[config.mk]
export PLATFORM = asap7
export DESIGN_NAME = flash_read_sequencer
export DESIGN_NICKNAME = d
export VERILOG_FILES = /design/src/rtl/flash_pkg.sv /design/src/rtl/sync_edge_detect.sv /design/src/rtl/flash_read_sequencer.sv
export SDC_FILE = /design/constraint.sdc
export NUM_CORES = 1
export LEC_CHECK = 0
export BUFFER_PORTS_ARGS = -buffer_cell BUFx4_ASAP7_75t_R
export CORE_ASPECT_RATIO = 0.8
export CORE_UTILIZATION = 62
export CORNER = WC
export CTS_CLUSTER_SIZE = 14
export DETAILED_ROUTE_END_ITERATION = 12
export GPL_ROUTABILITY_DRIVEN = 0
export PLACE_DENSITY = 0.95
export SKIP_LAST_GASP = 1
export SLEW_MARGIN = 20
export SYNTH_ARGS = -nofsm -noshare
export SYNTH_HDL_FRONTEND = slang
export SYNTH_SLANG_ARGS = --single-unit
[constraint.sdc]
# times in ps, capacitances in fF
create_clock -name clk -period 650 [get_ports clk]
set_input_delay 65 -clock clk [delete_from_list [all_inputs] [get_ports clk]]
set_output_delay 65 -clock clk [all_outputs]
set_load 1 [all_outputs]
[src/rtl/flash_pkg.sv]
// ---------------------------------------------------------------------------
// flash_pkg
// Shared definitions for the 6809-side flash read sequencer:
//   - state_e          : sequencer FSM states
//   - FLASH_READ_CMD   : SPI read opcode the downstream controller issues
//   - FLASH_BLANK_BYTE : byte presented on an aborted read (erased-flash value)
//   - spi_read_frame() : opcode/pad/address frame for one read, for the
//                        controller side and for models
// ---------------------------------------------------------------------------
package flash_pkg;

  typedef enum logic [2:0] {
    IDLE,
    REQ,
    BUSY,
    CAPTURE,
    DONE
  } state_e;

  localparam logic [7:0] FLASH_READ_CMD   = 8'h03;
  localparam logic [7:0] FLASH_BLANK_BYTE = 8'hFF;

  // Frame the SPI controller shifts out for a read of the 16-bit CPU address:
  // opcode, a zero upper address byte, then the address.
  function automatic logic [31:0] spi_read_frame(input logic [15:0] addr);
    return {FLASH_READ_CMD, 8'h00, addr};
  endfunction

endpackage

[src/rtl/sync_edge_detect.sv]
// ---------------------------------------------------------------------------
// sync_edge_detect
// Brings an asynchronous level into the clk domain through a STAGES-deep flop
// chain and derives single-cycle edge pulses from the synchronised level.
// Ports:
//   clk      in   system clock
//   rst_n    in   asynchronous active-low reset (all flops clear to 0)
//   i_async  in   asynchronous input level
//   o_level  out  synchronised level
//   o_rise   out  one-cycle pulse on a synchronised 0->1 transition
//   o_fall   out  one-cycle pulse on a synchronised 1->0 transition
// STAGES must be at least 2.
// ---------------------------------------------------------------------------
module sync_edge_detect #(
  parameter int STAGES = 2
) (
  input  logic clk,
  input  logic rst_n,
  input  logic i_async,
  output logic o_level,
  output logic o_rise,
  output logic o_fall
);

  logic [STAGES-1:0] sync_q, sync_d;
  logic              prev_q, prev_d;

  always_comb begin
    sync_d = {sync_q[STAGES-2:0], i_async};
    prev_d = sync_q[STAGES-1];
  end

  // NOTE: flops use non-blocking assignments so every register samples the
  // pre-edge value of the others; blocking here would collapse the chain.
  always_ff @(posedge clk or negedge rst_n) begin
    if (!rst_n) begin
      sync_q <= '0;
      prev_q <= 1'b0;
    end else begin
      sync_q <= sync_d;
      prev_q <= prev_d;
    end
  end

  assign o_level = sync_q[STAGES-1];
  assign o_rise  = sync_q[STAGES-1] & ~prev_q;
  assign o_fall  = ~sync_q[STAGES-1] & prev_q;

endmodule

[src/rtl/flash_read_sequencer.sv]
// ---------------------------------------------------------------------------
// flash_read_sequencer
// Sits between the 6809 bus and the SPI flash controller. A read of the flash
// window stretches the CPU (MRDY low), requests the byte from the controller
// with a CE/READY handshake, and drives the returned byte onto the data bus
// until E falls. A one-entry last-address cache satisfies a repeated read
// without touching SPI. A stuck controller is abandoned after TIMEOUT_CYCLES.
// Ports:
//   clk             in   system clock
//   i_RST_N         in   asynchronous active-low reset
//   i_E             in   6809 E clock (asynchronous)
//   i_ADDRESS_BUS   in   CPU address
//   i_RW            in   1 = read, 0 = write
//   i_FLASH_SEL     in   flash window select from the address decoder
//   i_CACHE_FLUSH   in   single-cycle pulse, invalidates the cache
//   i_SPI_READY     in   controller ready (1 idle, 0 busy)
//   i_SPI_DATA      in   controller read data
//   o_SPI_CE        out  request to the controller
//   o_SPI_ADDR      out  address held for the controller
//   o_DATA          out  read data to the CPU bus
//   o_DATA_OE       out  data bus drive enable
//   o_MRDY          out  6809 MRDY (0 = stretch)
//   o_TIMEOUT       out  sticky abort flag
// ---------------------------------------------------------------------------
module flash_read_sequencer
  import flash_pkg::*;
#(
  parameter int SYNC_STAGES    = 2,
  parameter int TIMEOUT_CYCLES = 255,
  parameter bit CACHE_EN       = 1'b1
) (
  input  logic        clk,
  input  logic        i_RST_N,
  input  logic        i_E,
  input  logic [15:0] i_ADDRESS_BUS,
  input  logic        i_RW,
  input  logic        i_FLASH_SEL,
  input  logic        i_CACHE_FLUSH,
  input  logic        i_SPI_READY,
  input  logic [7:0]  i_SPI_DATA,
  output logic        o_SPI_CE,
  output logic [15:0] o_SPI_ADDR,
  output logic [7:0]  o_DATA,
  output logic        o_DATA_OE,
  output logic        o_MRDY,
  output logic        o_TIMEOUT
);

  localparam logic [7:0] TIMEOUT_LIMIT = 8'(TIMEOUT_CYCLES);

  logic e_level, e_rise, e_fall;

  sync_edge_detect #(
    .STAGES (SYNC_STAGES)
  ) u_e_sync (
    .clk     (clk),
    .rst_n   (i_RST_N),
    .i_async (i_E),
    .o_level (e_level),
    .o_rise  (e_rise),
    .o_fall  (e_fall)
  );

  state_e      state_q, state_d;
  logic        spi_ce_q, spi_ce_d;
  logic [15:0] spi_addr_q, spi_addr_d;
  logic [7:0]  data_q, data_d;
  logic        data_oe_q, data_oe_d;
  logic        mrdy_q, mrdy_d;
  logic        timeout_q, timeout_d;
  logic [7:0]  cnt_q, cnt_d;
  logic        cache_valid_q, cache_valid_d;
  logic [15:0] cache_addr_q, cache_addr_d;
  logic [7:0]  cache_data_q, cache_data_d;

  logic start, cache_hit, expired;

  always_comb begin
    start     = e_rise & i_FLASH_SEL & i_RW;
    // A flush arriving on the start-detect cycle must already count as a miss.
    cache_hit = CACHE_EN && cache_valid_q && !i_CACHE_FLUSH &&
                (cache_addr_q == i_ADDRESS_BUS);
    // True on the TIMEOUT_CYCLES-th cycle spent in REQ/BUSY.
    expired   = (cnt_q + 8'd1) == TIMEOUT_LIMIT;
  end

  always_comb begin
    // NOTE: every variable is given a default before the case statement so no
    // path leaves it unassigned, which would otherwise infer a latch.
    state_d       = state_q;
    spi_ce_d      = spi_ce_q;
    spi_addr_d    = spi_addr_q;
    data_d        = data_q;
    data_oe_d     = data_oe_q;
    mrdy_d        = mrdy_q;
    timeout_d     = timeout_q;
    cnt_d         = cnt_q;
    cache_valid_d = cache_valid_q;
    cache_addr_d  = cache_addr_q;
    cache_data_d  = cache_data_q;

    case (state_q)
      IDLE: begin
        if (start) begin
          mrdy_d     = 1'b0;
          spi_addr_d = i_ADDRESS_BUS;
          if (cache_hit) begin
            data_d  = cache_data_q;
            state_d = DONE;
          end else begin
            spi_ce_d = 1'b1;
            cnt_d    = 8'd0;
            state_d  = REQ;
          end
        end
      end

      REQ: begin
        cnt_d = cnt_q + 8'd1;
        if (expired) begin
          spi_ce_d  = 1'b0;
          data_d    = FLASH_BLANK_BYTE;
          timeout_d = 1'b1;
          state_d   = DONE;
        end else if (!i_SPI_READY) begin
          spi_ce_d = 1'b0;
          state_d  = BUSY;
        end
      end

      BUSY: begin
        cnt_d = cnt_q + 8'd1;
        if (expired) begin
          data_d    = FLASH_BLANK_BYTE;
          timeout_d = 1'b1;
          state_d   = DONE;
        end else if (i_SPI_READY) begin
          state_d = CAPTURE;
        end
      end

      CAPTURE: begin
        data_d        = i_SPI_DATA;
        cache_valid_d = 1'b1;
        cache_addr_d  = spi_addr_q;
        cache_data_d  = i_SPI_DATA;
        state_d       = DONE;
      end

      DONE: begin
        mrdy_d    = 1'b1;
        data_oe_d = 1'b1;
        // The level term covers an E fall that happened while the CPU was
        // being stretched, when the fall pulse went by outside DONE.
        if (e_fall || !e_level) begin
          data_oe_d = 1'b0;
          state_d   = IDLE;
        end
      end

      default: state_d = IDLE;
    endcase

    // Flush overrides a same-cycle CAPTURE: the byte is still delivered but
    // the entry is left invalid.
    if (i_CACHE_FLUSH) cache_valid_d = 1'b0;
  end

  always_ff @(posedge clk or negedge i_RST_N) begin
    if (!i_RST_N) begin
      state_q       <= IDLE;
      spi_ce_q      <= 1'b0;
      spi_addr_q    <= 16'h0000;
      data_q        <= FLASH_BLANK_BYTE;
      data_oe_q     <= 1'b0;
      mrdy_q        <= 1'b1;
      timeout_q     <= 1'b0;
      cnt_q         <= 8'd0;
      cache_valid_q <= 1'b0;
    end else begin
      state_q       <= state_d;
      spi_ce_q      <= spi_ce_d;
      spi_addr_q    <= spi_addr_d;
      data_q        <= data_d;
      data_oe_q     <= data_oe_d;
      mrdy_q        <= mrdy_d;
      timeout_q     <= timeout_d;
      cnt_q         <= cnt_d;
      cache_valid_q <= cache_valid_d;
    end
  end

  // NOTE: the cache address/data storage has no reset; it is never read
  // unless cache_valid_q is set, and only the valid bit needs a known value.
  always_ff @(posedge clk) begin
    cache_addr_q <= cache_addr_d;
    cache_data_q <= cache_data_d;
  end

  assign o_SPI_CE   = spi_ce_q;
  assign o_SPI_ADDR = spi_addr_q;
  assign o_DATA     = data_q;
  assign o_DATA_OE  = data_oe_q;
  assign o_MRDY     = mrdy_q;
  assign o_TIMEOUT  = timeout_q;

endmodule

==> metrics.cfg, run 1 <==
[global_routing]
grt_pass1_wl_um = 1460
grt_pass1_vias = 3200
grt_max_degree = 44
grt_util_all_layers = 0.0956
grt_overflow = 0

[placed_design]
dp_worst_setup_slack_ps = 136
placed_cells = 481
place_area_um2 = 57.6
numPortBuffers = 58
hpwl_um = 646

[drt]
ant_nets = 0
drc_errors = 0
drt-total-wl_um = 928
dr.pass1.iters = 4
post_drt_wl_per_cell_um = 1.78
vias = 3478
via_per_inst = 6.68
drt_iter0_drc = 71

[setup_path]
crit_fanout = 21
r2r_slack_ps = 123
critical_path_class = register to register
startpoint = state_q[1]
startpoint_type = register
crit_path_end_kind = register
r2r_cells = 6
crit_arrival_ps = 596
rr_startpoint = state_q[1]
timing.critical_path.to = o_DATA[0]
r2r-end = o_DATA[0]
required_ps = 719

[cells_and_area]
final_layout_size_suffix_gt1_frac = 0.367
syn_to_final_growth_pct = 24.0
fin_util = 0.785
diodes = 0
mostFrequentLayoutCells = BUFx4, DFFASRHQNx1, TIEHIx1
final_cell_area_um2 = 61.1
fillers = 325
final_cells = 521
layout.nets = 489
final_common_cell = BUFx4

[synthesis]
syn_area_per_cell_um2 = 0.147
synth_seq_cells = 67
ys_seq_area_frac = 0.473
synth_area_um2 = 49.3
ys_warn_count = 1
synth_cells = 336
synthArstFlopShare = 0.642
synth_cell_type_count = 37
synth-main-ff-cell = DFFASRHQNx1

[floorplan]
dieHeight_um = 9.97
num_rows = 29
die_area_um2 = 119
die_w_um = 12.0
core_um2 = 77.8
start_util = 0.633
io_pins = 59

[timing]
fin_crit_ps = 527
finalCritPeriodShare = 0.811
tightestPinTransition_ps = 238
maxSlewViolCount = 0
fmax_ghz = 1.90
rsz0062_at_grt = no
post-route-worst-setup-slack_ps = 123
final.setup_skew_ps = 10.4
finalHoldViolCount = 0
setup-tns-final_ps = 0
setup_viol = 0
slew-limit-headroom = 0.255

[clocking]
postCtsSetupBuffers = 0
path_clk_slew_ps = 58
cts.sinks = 67
numCtsBuffers = 9
clk_path_buf_depth = 2
htreeDepth = 3
cts_root_buffer = BUFx2
tritoncts = done
clkLatencyLatePin_ps = 96

[pwr]
ir_worst_vdd_uv = 3450
power.leakage_nw = 601
cellPowerDensity_nw_per_um2 = 8440

[run]
drv_cap = 0

[outcome]
status = finished, final reports clean

[min_path]
hp-class = primary input to register

-- flip-flops by register name, indices dropped and copies added, names as in the netlist --
| name | cells |
|---|---|
| cache_addr_q | 16 |
| o_SPI_ADDR | 16 |
| cache_data_q | 8 |
| cnt_q | 8 |
| o_DATA | 8 |
| state_q | 3 |
| u_e_sync.sync_q | 2 |
| cache_valid_q | 1 |
| o_DATA_OE | 1 |
| o_MRDY | 1 |
| o_SPI_CE | 1 |
| o_TIMEOUT | 1 |
| u_e_sync.prev_q | 1 |
-- power breakdown --
part / switching (mW) / total, mW / internal (mW)
Clock: 0.0368 / 0.0687 / 0.0318
Sequential: 0.0329 / 0.194 / 0.161
Combinational: 0.110 / 0.253 / 0.142
-- metrics by stage --
step | total power [mW] | hold slack [ps]
finish | 0.515 | 7.03
global placement | 0.440 | 68.4
CTS | 0.512 | 0.885
floorplan | 0.387 | 22.2
detailed placement | 0.445 | 69.0
global route | 0.532 | 0.0499
-- cell usage after synthesis (all sizes together), types with 3 or more instances --
master	instances	area share
OR4	4	0.0086
OR3	12	0.021
AND4	3	0.0062
AND3	5	0.0089
NAND2	24	0.044
NOR2	36	0.064
BUF	18	0.030
OA21	22	0.046
XOR2	4	0.013
DFFASRHQN	43	0.33
OR5	4	0.0095
AO21	46	0.084
AOI211	8	0.028
XNOR2	17	0.055
OAI21	6	0.014
INV	37	0.033
DFFHQN	24	0.14
AND2	6	0.011
-- layer usage --
layer | GRT usage | share of wire | vias to the layer above | routed length (µm)
M3 | 0.190 | 0.50 | 262 | 468
M1 | - | - | 1316 | -
M2 | 0.219 | 0.35 | 1846 | 327
M6 | 0 | 0 | 0 | 0
M7 | 0 | 0 | - | 0
M4 | 0.0324 | 0.11 | 54 | 104
M5 | 0.0279 | 0.030 | 0 | 28
-- cells by family (layout without fill, tap and decap cells) --
group                  Yosys count  count (layout)  synth area share
AND/OR/NAND/NOR                100             100             0.189
AO/OA/AOI/OAI                   92              92             0.205
flip-flops                      67              67             0.473
buffers and inverters           55             140            0.0636
XOR/XNOR                        21              21            0.0684
other                            1              43          0.000888
-- final cells by class --
class	count	area [µm²]	share of cell area
tap	58	1.69	0.0277
timing repair buffer	87	8.03	0.132
sequential	67	23.3	0.382
tie	43	1.88	0.0308
clock buffer	12	1.39	0.0227
multi-input combinational	213	22.8	0.373
clock inverter	4	0.350	0.00573
inverter	37	1.65	0.0270
-- worst max-delay path, cell delays in order, from the launching register on --
cell and delay (ps):
DFFASRHQNx1 140, AND3x1 60, BUFx2 77, OA31x2 68, AO211x2 62, AO21x2 53
AO21x2 39
-- timing repair --
action	4_1_cts	5_1_grt
hold buffers	5	19
gates resized for setup	0	0
hold endpoints to repair	36	19
-- worst min path at each step --
stage | start | to | cells after the start
2_1_floorplan | i_RST_N | o_DATA[0] | 0
3_3_place_gp | u_e_sync.sync_q[0] | u_e_sync.sync_q[1] | 1
3_5_place_dp | u_e_sync.sync_q[0] | u_e_sync.sync_q[1] | 1
4_1_cts | i_ADDRESS_BUS[5] | o_SPI_ADDR[5] | 2
5_1_grt | i_SPI_DATA[6] | cache_data_q[6] | 2
6_report | i_SPI_DATA[4] | cache_data_q[4] | 2
Power figures use the tool's default switching activity.
==> inputs of run 2 (changes only) <==
--- a/config.mk
+++ b/config.mk
@@ -5,14 +5,15 @@
 export SDC_FILE = /design/constraint.sdc
 export NUM_CORES = 1
 export LEC_CHECK = 0
+export ABC_AREA = 1
 export BUFFER_PORTS_ARGS = -buffer_cell BUFx4_ASAP7_75t_R
 export CORE_ASPECT_RATIO = 0.8
-export CORE_UTILIZATION = 62
+export CORE_UTILIZATION = 58
 export CORNER = WC
 export CTS_CLUSTER_SIZE = 14
 export DETAILED_ROUTE_END_ITERATION = 12
 export GPL_ROUTABILITY_DRIVEN = 0
-export PLACE_DENSITY = 0.95
+export PLACE_DENSITY = 0.93
 export SKIP_LAST_GASP = 1
 export SLEW_MARGIN = 20
 export SYNTH_ARGS = -nofsm -noshare
==> constraint.sdc (replaced) <==
# times in ps, capacitances in fF
create_clock -name clk -period 510 [get_ports clk]
set_input_delay 51 -clock clk [delete_from_list [all_inputs] [get_ports clk]]
set_output_delay 51 -clock clk [all_outputs]
set_load 1 [all_outputs]
==> metrics.cfg, run 2 <==
[outcome]
status = finished, final reports clean

[synthesis]
synth_area_leader_cell = DFFASRHQNx1
synth_seq_cells = 67
ys_top_cells_by_area = DFFASRHQNx1, DFFHQNx1, AO21x1
synth_area_um2 = 52.4
synth_top_area_frac = 0.311
synth_commonest_cells = AO21x1, INVx1, DFFASRHQNx1, NOR2x1, NAND2x1
ys_seq_area_frac = 0.444
ys_warn_count = 1
synth_cells = 384
synth-main-ff-cell = DFFASRHQNx1
syn_area_per_cell_um2 = 0.137
synth_cell_type_count = 28
synthArstFlopShare = 0.642

[timing]
final.setup_skew_ps = 9.82
tightestPinTransition_ps = 201
setup_viol = 0
fmax_ghz = 2.05
fin_crit_ps = 487
maxSlewViolCount = 0
finalHoldViolCount = 0
finalCritPeriodShare = 0.955
setup-tns-final_ps = 0
slew-limit-headroom = 0.372
rsz0062_at_grt = no

[min_path]
hp-start = i_ADDRESS_BUS[1]
hold_depth = 3
hp-class = primary input to register
hold_end = o_SPI_ADDR[1]

[clocking]
cts_root_buffer = BUFx2
postCtsSetupBuffers = 0
clkLatencyLatePin_ps = 100
numCtsBuffers = 9
clk_path_buf_depth = 2
cts.sinks = 67
tritoncts = done
path_clk_slew_ps = 50
htreeDepth = 3
cts_resized = 0

[drt]
drc_errors = 0
post_drt_wl_per_cell_um = 1.69
vias = 3670
drt-total-wl_um = 989
drt_iter0_drc = 71
ant_nets = 0
via_per_inst = 6.27
dr.pass1.iters = 4

[global_routing]
grt_max_degree = 44
grt_pass1_wl_um = 1600
grt_util_all_layers = 0.0945
grt_overflow = 0
grt_pass1_vias = 3498

[setup_path]
startpoint_type = register
crit_path_end_kind = register
r2r_slack_ps = 23
crit_fanout = 8
crit_arrival_ps = 559
r2r-end = o_DATA[6]
rr_startpoint = cnt_q[1]
critical_path_class = register to register
r2r_cells = 9
required_ps = 582

[floorplan]
dieHeight_um = 10.5
start_util = 0.592
die_area_um2 = 133
die_w_um = 12.6
num_rows = 31
io_pins = 59
core_um2 = 88.6

[cells_and_area]
final_layout_size_suffix_gt1_frac = 0.289
mostFrequentLayoutCells = INVx1, AO21x1, BUFx4
fin_util = 0.738
syn_to_final_growth_pct = 24.7
layout.nets = 549
diodes = 0

[pwr]
ir_worst_vdd_uv = 4740
seq_power_share = 0.356
swShare = 0.383
combinationalPowerShare = 0.511
power.leakage_nw = 652
p_int_uw = 408
p_clk_frac = 0.133
cellPowerDensity_nw_per_um2 = 10100
p_sw_uw = 254

[placed_design]
numPortBuffers = 58
hpwl_um = 719

[run]
drv_cap = 0

## run 2: timing repair
action,4_1_cts,5_1_grt
endpoints found under the hold margin,45,33
endpoints found under the setup margin,0,0
hold buffers,13,13
## run 2: logic make-up after synthesis
family | count (synthesis) | share of synthesized area
XOR/XNOR | 13 | 0.0398
flip-flops | 67 | 0.444
AND/OR/NAND/NOR | 146 | 0.294
AO/OA/AOI/OAI | 81 | 0.147
other | 1 | 0.000834
buffers and inverters | 76 | 0.0737
## run 2: per-layer routing
metal  routed length (µm)  up-vias  track usage
M5                     34        2       0.0296
M7                      0        -            0
M6                      0        0            0
M1                      -     1430            -
M2                    353     1938        0.207
M4                    113       42       0.0382
M3                    486      258        0.188
## run 2: worst max path at each step
stage	from	endpoint	cells past startpoint
2_1_floorplan	cnt_q[1]	o_DATA[0]	10
4_1_cts	cnt_q[1]	o_DATA[6]	9
3_5_place_dp	cnt_q[1]	o_DATA[6]	9
5_1_grt	cnt_q[1]	o_DATA[6]	9
3_3_place_gp	cnt_q[1]	o_DATA[2]	9
6_report	cnt_q[1]	o_DATA[6]	9
## run 2: metrics by stage
| stage | cells | setup slack [ps] | power, mW | area, µm² | hold slack [ps] |
|---|---|---|---|---|---|
| global placement | 543 | 46.9 | 0.567 | 61.7 | 69.3 |
| floorplan | 426 | 27.7 | 0.498 | 54.3 | 8.16 |
| global route | 585 | 2.20 | 0.688 | 65.4 | 0.728 |
| detailed placement | 543 | 28.3 | 0.576 | 61.7 | 69.7 |
| CTS | 572 | 22.7 | 0.663 | 64.4 | 0.269 |
| finish | 585 | 23.2 | 0.662 | 65.4 | 9.68 |
## run 2: cell type report
| class | instances | area [µm²] |
|---|---|---|
| inverters | 62 | 2.76 |
| fillers | 441 | 23.2 |
| well taps | 62 | 1.81 |
| multi-input cells | 240 | 25.2 |
| clock buffers | 15 | 1.66 |
| flip-flops and latches | 67 | 23.3 |
| clock inverters | 1 | 0.102 |
| tie cells | 43 | 1.88 |
| repair buffers | 95 | 8.63 |
## run 2: power groups by stage
| stage | sequential (mW) | combinational (mW) | clock [mW] |
|---|---|---|---|
| after floorplan | 0.236 | 0.262 | 0 |
| after global placement | 0.239 | 0.329 | 0 |
| after detailed placement | 0.240 | 0.335 | 0 |
| after CTS | 0.236 | 0.338 | 0.0887 |
| after global routing | 0.239 | 0.357 | 0.0926 |
| final | 0.236 | 0.338 | 0.0882 |
## run 2: critical path, stage by stage, from the launching register on
cell and delay [ps]:
DFFASRHQNx1 137, NOR2x2 57, NAND3x2 38, NOR2x1 33
NOR2x2 32, NAND3x2 22, AOI21x1 31, BUFx3 58
NAND3x1 24, NAND2x1 25
==> inputs of run 3 (changes only) <==
--- a/config.mk
+++ b/config.mk
@@ -6,6 +6,7 @@
 export NUM_CORES = 1
 export LEC_CHECK = 0
 export ABC_AREA = 1
+export ABC_CLOCK_PERIOD_IN_PS = 510
 export BUFFER_PORTS_ARGS = -buffer_cell BUFx4_ASAP7_75t_R
 export CORE_ASPECT_RATIO = 0.8
 export CORE_UTILIZATION = 58
==> constraint.sdc (replaced) <==
# times in ps, capacitances in fF
create_clock -name clk -period 510 [get_ports clk]
set_input_delay 153 -clock clk [delete_from_list [all_inputs] [get_ports clk]]
set_output_delay 153 -clock clk [all_outputs]
set_load 1 [all_outputs]
==> metrics.cfg, run 3 (same netlist as run 2, synthesis figures left out) <==
[floorplan]
die_w_um = 12.6
num_rows = 31
die_area_um2 = 133
io_pins = 59
start_util = 0.592
dieHeight_um = 10.5
core_um2 = 88.6

[placed_design]
place_area_um2 = 62.6
numPortBuffers = 58
hpwl_um = 749
placed_cells = 553

[timing]
finalHoldWorstSlack_ps = 59.7
finalCritPeriodShare = 0.942
final.setup_skew_ps = 11.5
fin_crit_ps = 481
slew-limit-headroom = 0.379
fmax_ghz = 2.08
tightestPinTransition_ps = 199
rsz0062_at_grt = no
finalHoldViolCount = 0
maxSlewViolCount = 0
setup_viol = 0

[setup_path]
path_common_cell = AOI21x1
crit_arrival_ps = 550
timing.critical_path.depth = 9
startpoint = cnt_q[1]
cp_top_family = simple AND/OR/NAND/NOR gates
timing.critical_path.to = o_DATA[0]
path_buf_inv = 2
crit_fanout = 8
critical_path_class = register to register
r2r-end = o_DATA[0]
startpoint_type = register
max_stage_delay_ps = 126
critPathSlowestCell = DFFASRHQNx1
crit_path_end_kind = register
required_ps = 579
rr_startpoint = cnt_q[1]
r2r_slack_ps = 29
r2r_cells = 9
path_cells = BUFx2, NOR3x1, AOI21x1, NOR2x2, NAND3x2, AOI21x1, BUFx3, NAND3x1, NAND2x1

[global_routing]
grt_max_degree = 44
grt_use_m2 = 0.218
grt_pass1_vias = 3522
grt_util_all_layers = 0.0973
grt_overflow = 0
grt_util_m3 = 0.195
grt_most_used_layer = M2
m4_usage = 0.0290
grt_pass1_wl_um = 1650

[drt]
drt_iter0_drc = 82
dr.pass1.iters = 4
post_drt_wl_per_cell_um = 1.78
drc_errors = 0
ant_nets = 0
drt-total-wl_um = 1010
via_per_inst = 6.42
vias = 3660

[clocking]
clkLatencyLatePin_ps = 100
tritoncts = done
htreeDepth = 3
cts_root_buffer = BUFx2
path_clk_slew_ps = 57
numCtsBuffers = 9
clk_path_buf_depth = 2
cts.sinks = 67

[pwr]
power_uw = 680
cellPowerDensity_nw_per_um2 = 10500
power.leakage_nw = 655
ir_worst_vdd_uv = 5250

[cells_and_area]
diodes = 0
mostFrequentLayoutCells = INVx1, AO21x1, BUFx4
fillers = 413
layout.area.seq_um2 = 23.3
syn_to_final_growth_pct = 23.5
fin_util = 0.731
final_cells = 570
multiInputGateArea_um2 = 25.2
final_cell_area_um2 = 64.7
final_layout_size_suffix_gt1_frac = 0.268
layout.nets = 534

[min_path]
hp-class = primary input to register
hold_depth = 1

[outcome]
status = finished, final reports clean

[run]
drv_cap = 0

[run 3: changes by cell type in the layout (fill, tap and decap cells not counted), sizes merged]
cell,before,now
BUF,110,93
INV,63,65
[run 3: metrics by stage]
step | worst slack [ps] | setup TNS, ps
6_report | 29.4 | 0
2_1_floorplan | 23.4 | 0
3_3_place_gp | -3.01 | -20.5
5_1_grt | 16.4 | 0
3_5_place_dp | -9.70 | -58.1
4_1_cts | 11.9 | 0
[run 3: layer usage]
metal	vias up	wire length (µm)
M7	-	0
M5	0	38
M2	1952	350
M1	1402	-
M3	261	501
M6	0	0
M4	45	121
[run 3: final cells by class]
class	count	share of cell area
Sequential cell	67	0.360
Clock buffer	13	0.0286
Tap cell	62	0.0279
Inverter	62	0.0426
Tie cell	43	0.0290
Multi-Input combinational cell	240	0.390
Clock inverter	3	0.00383
Timing Repair Buffer	80	0.118
[run 3: where the power goes]
| part | internal (mW) | switching, mW |
|---|---|---|
| clock | 0.0562 | 0.0465 |
| combinational | 0.164 | 0.179 |
| sequential | 0.200 | 0.0338 |
| total | 0.421 | 0.259 |
[run 3: how the worst min path moves through the flow]
stage                         end  slack [ps]                from
2_1_floorplan  u_e_sync.sync_q[1]          67  u_e_sync.sync_q[0]
3_3_place_gp   u_e_sync.sync_q[1]          70  u_e_sync.sync_q[0]
3_5_place_dp   u_e_sync.sync_q[1]          68  u_e_sync.sync_q[0]
4_1_cts        u_e_sync.sync_q[0]          57                 i_E
5_1_grt        u_e_sync.sync_q[0]          51                 i_E
6_report       u_e_sync.sync_q[0]          60                 i_E
[run 3: timing repair]
action                                  4_1_cts  5_1_grt
resized for setup                             0        1
setup buffers                                 0        1
hold buffers                                  0        0
hold endpoints to repair                      0        0
endpoints found under the setup margin        0        4
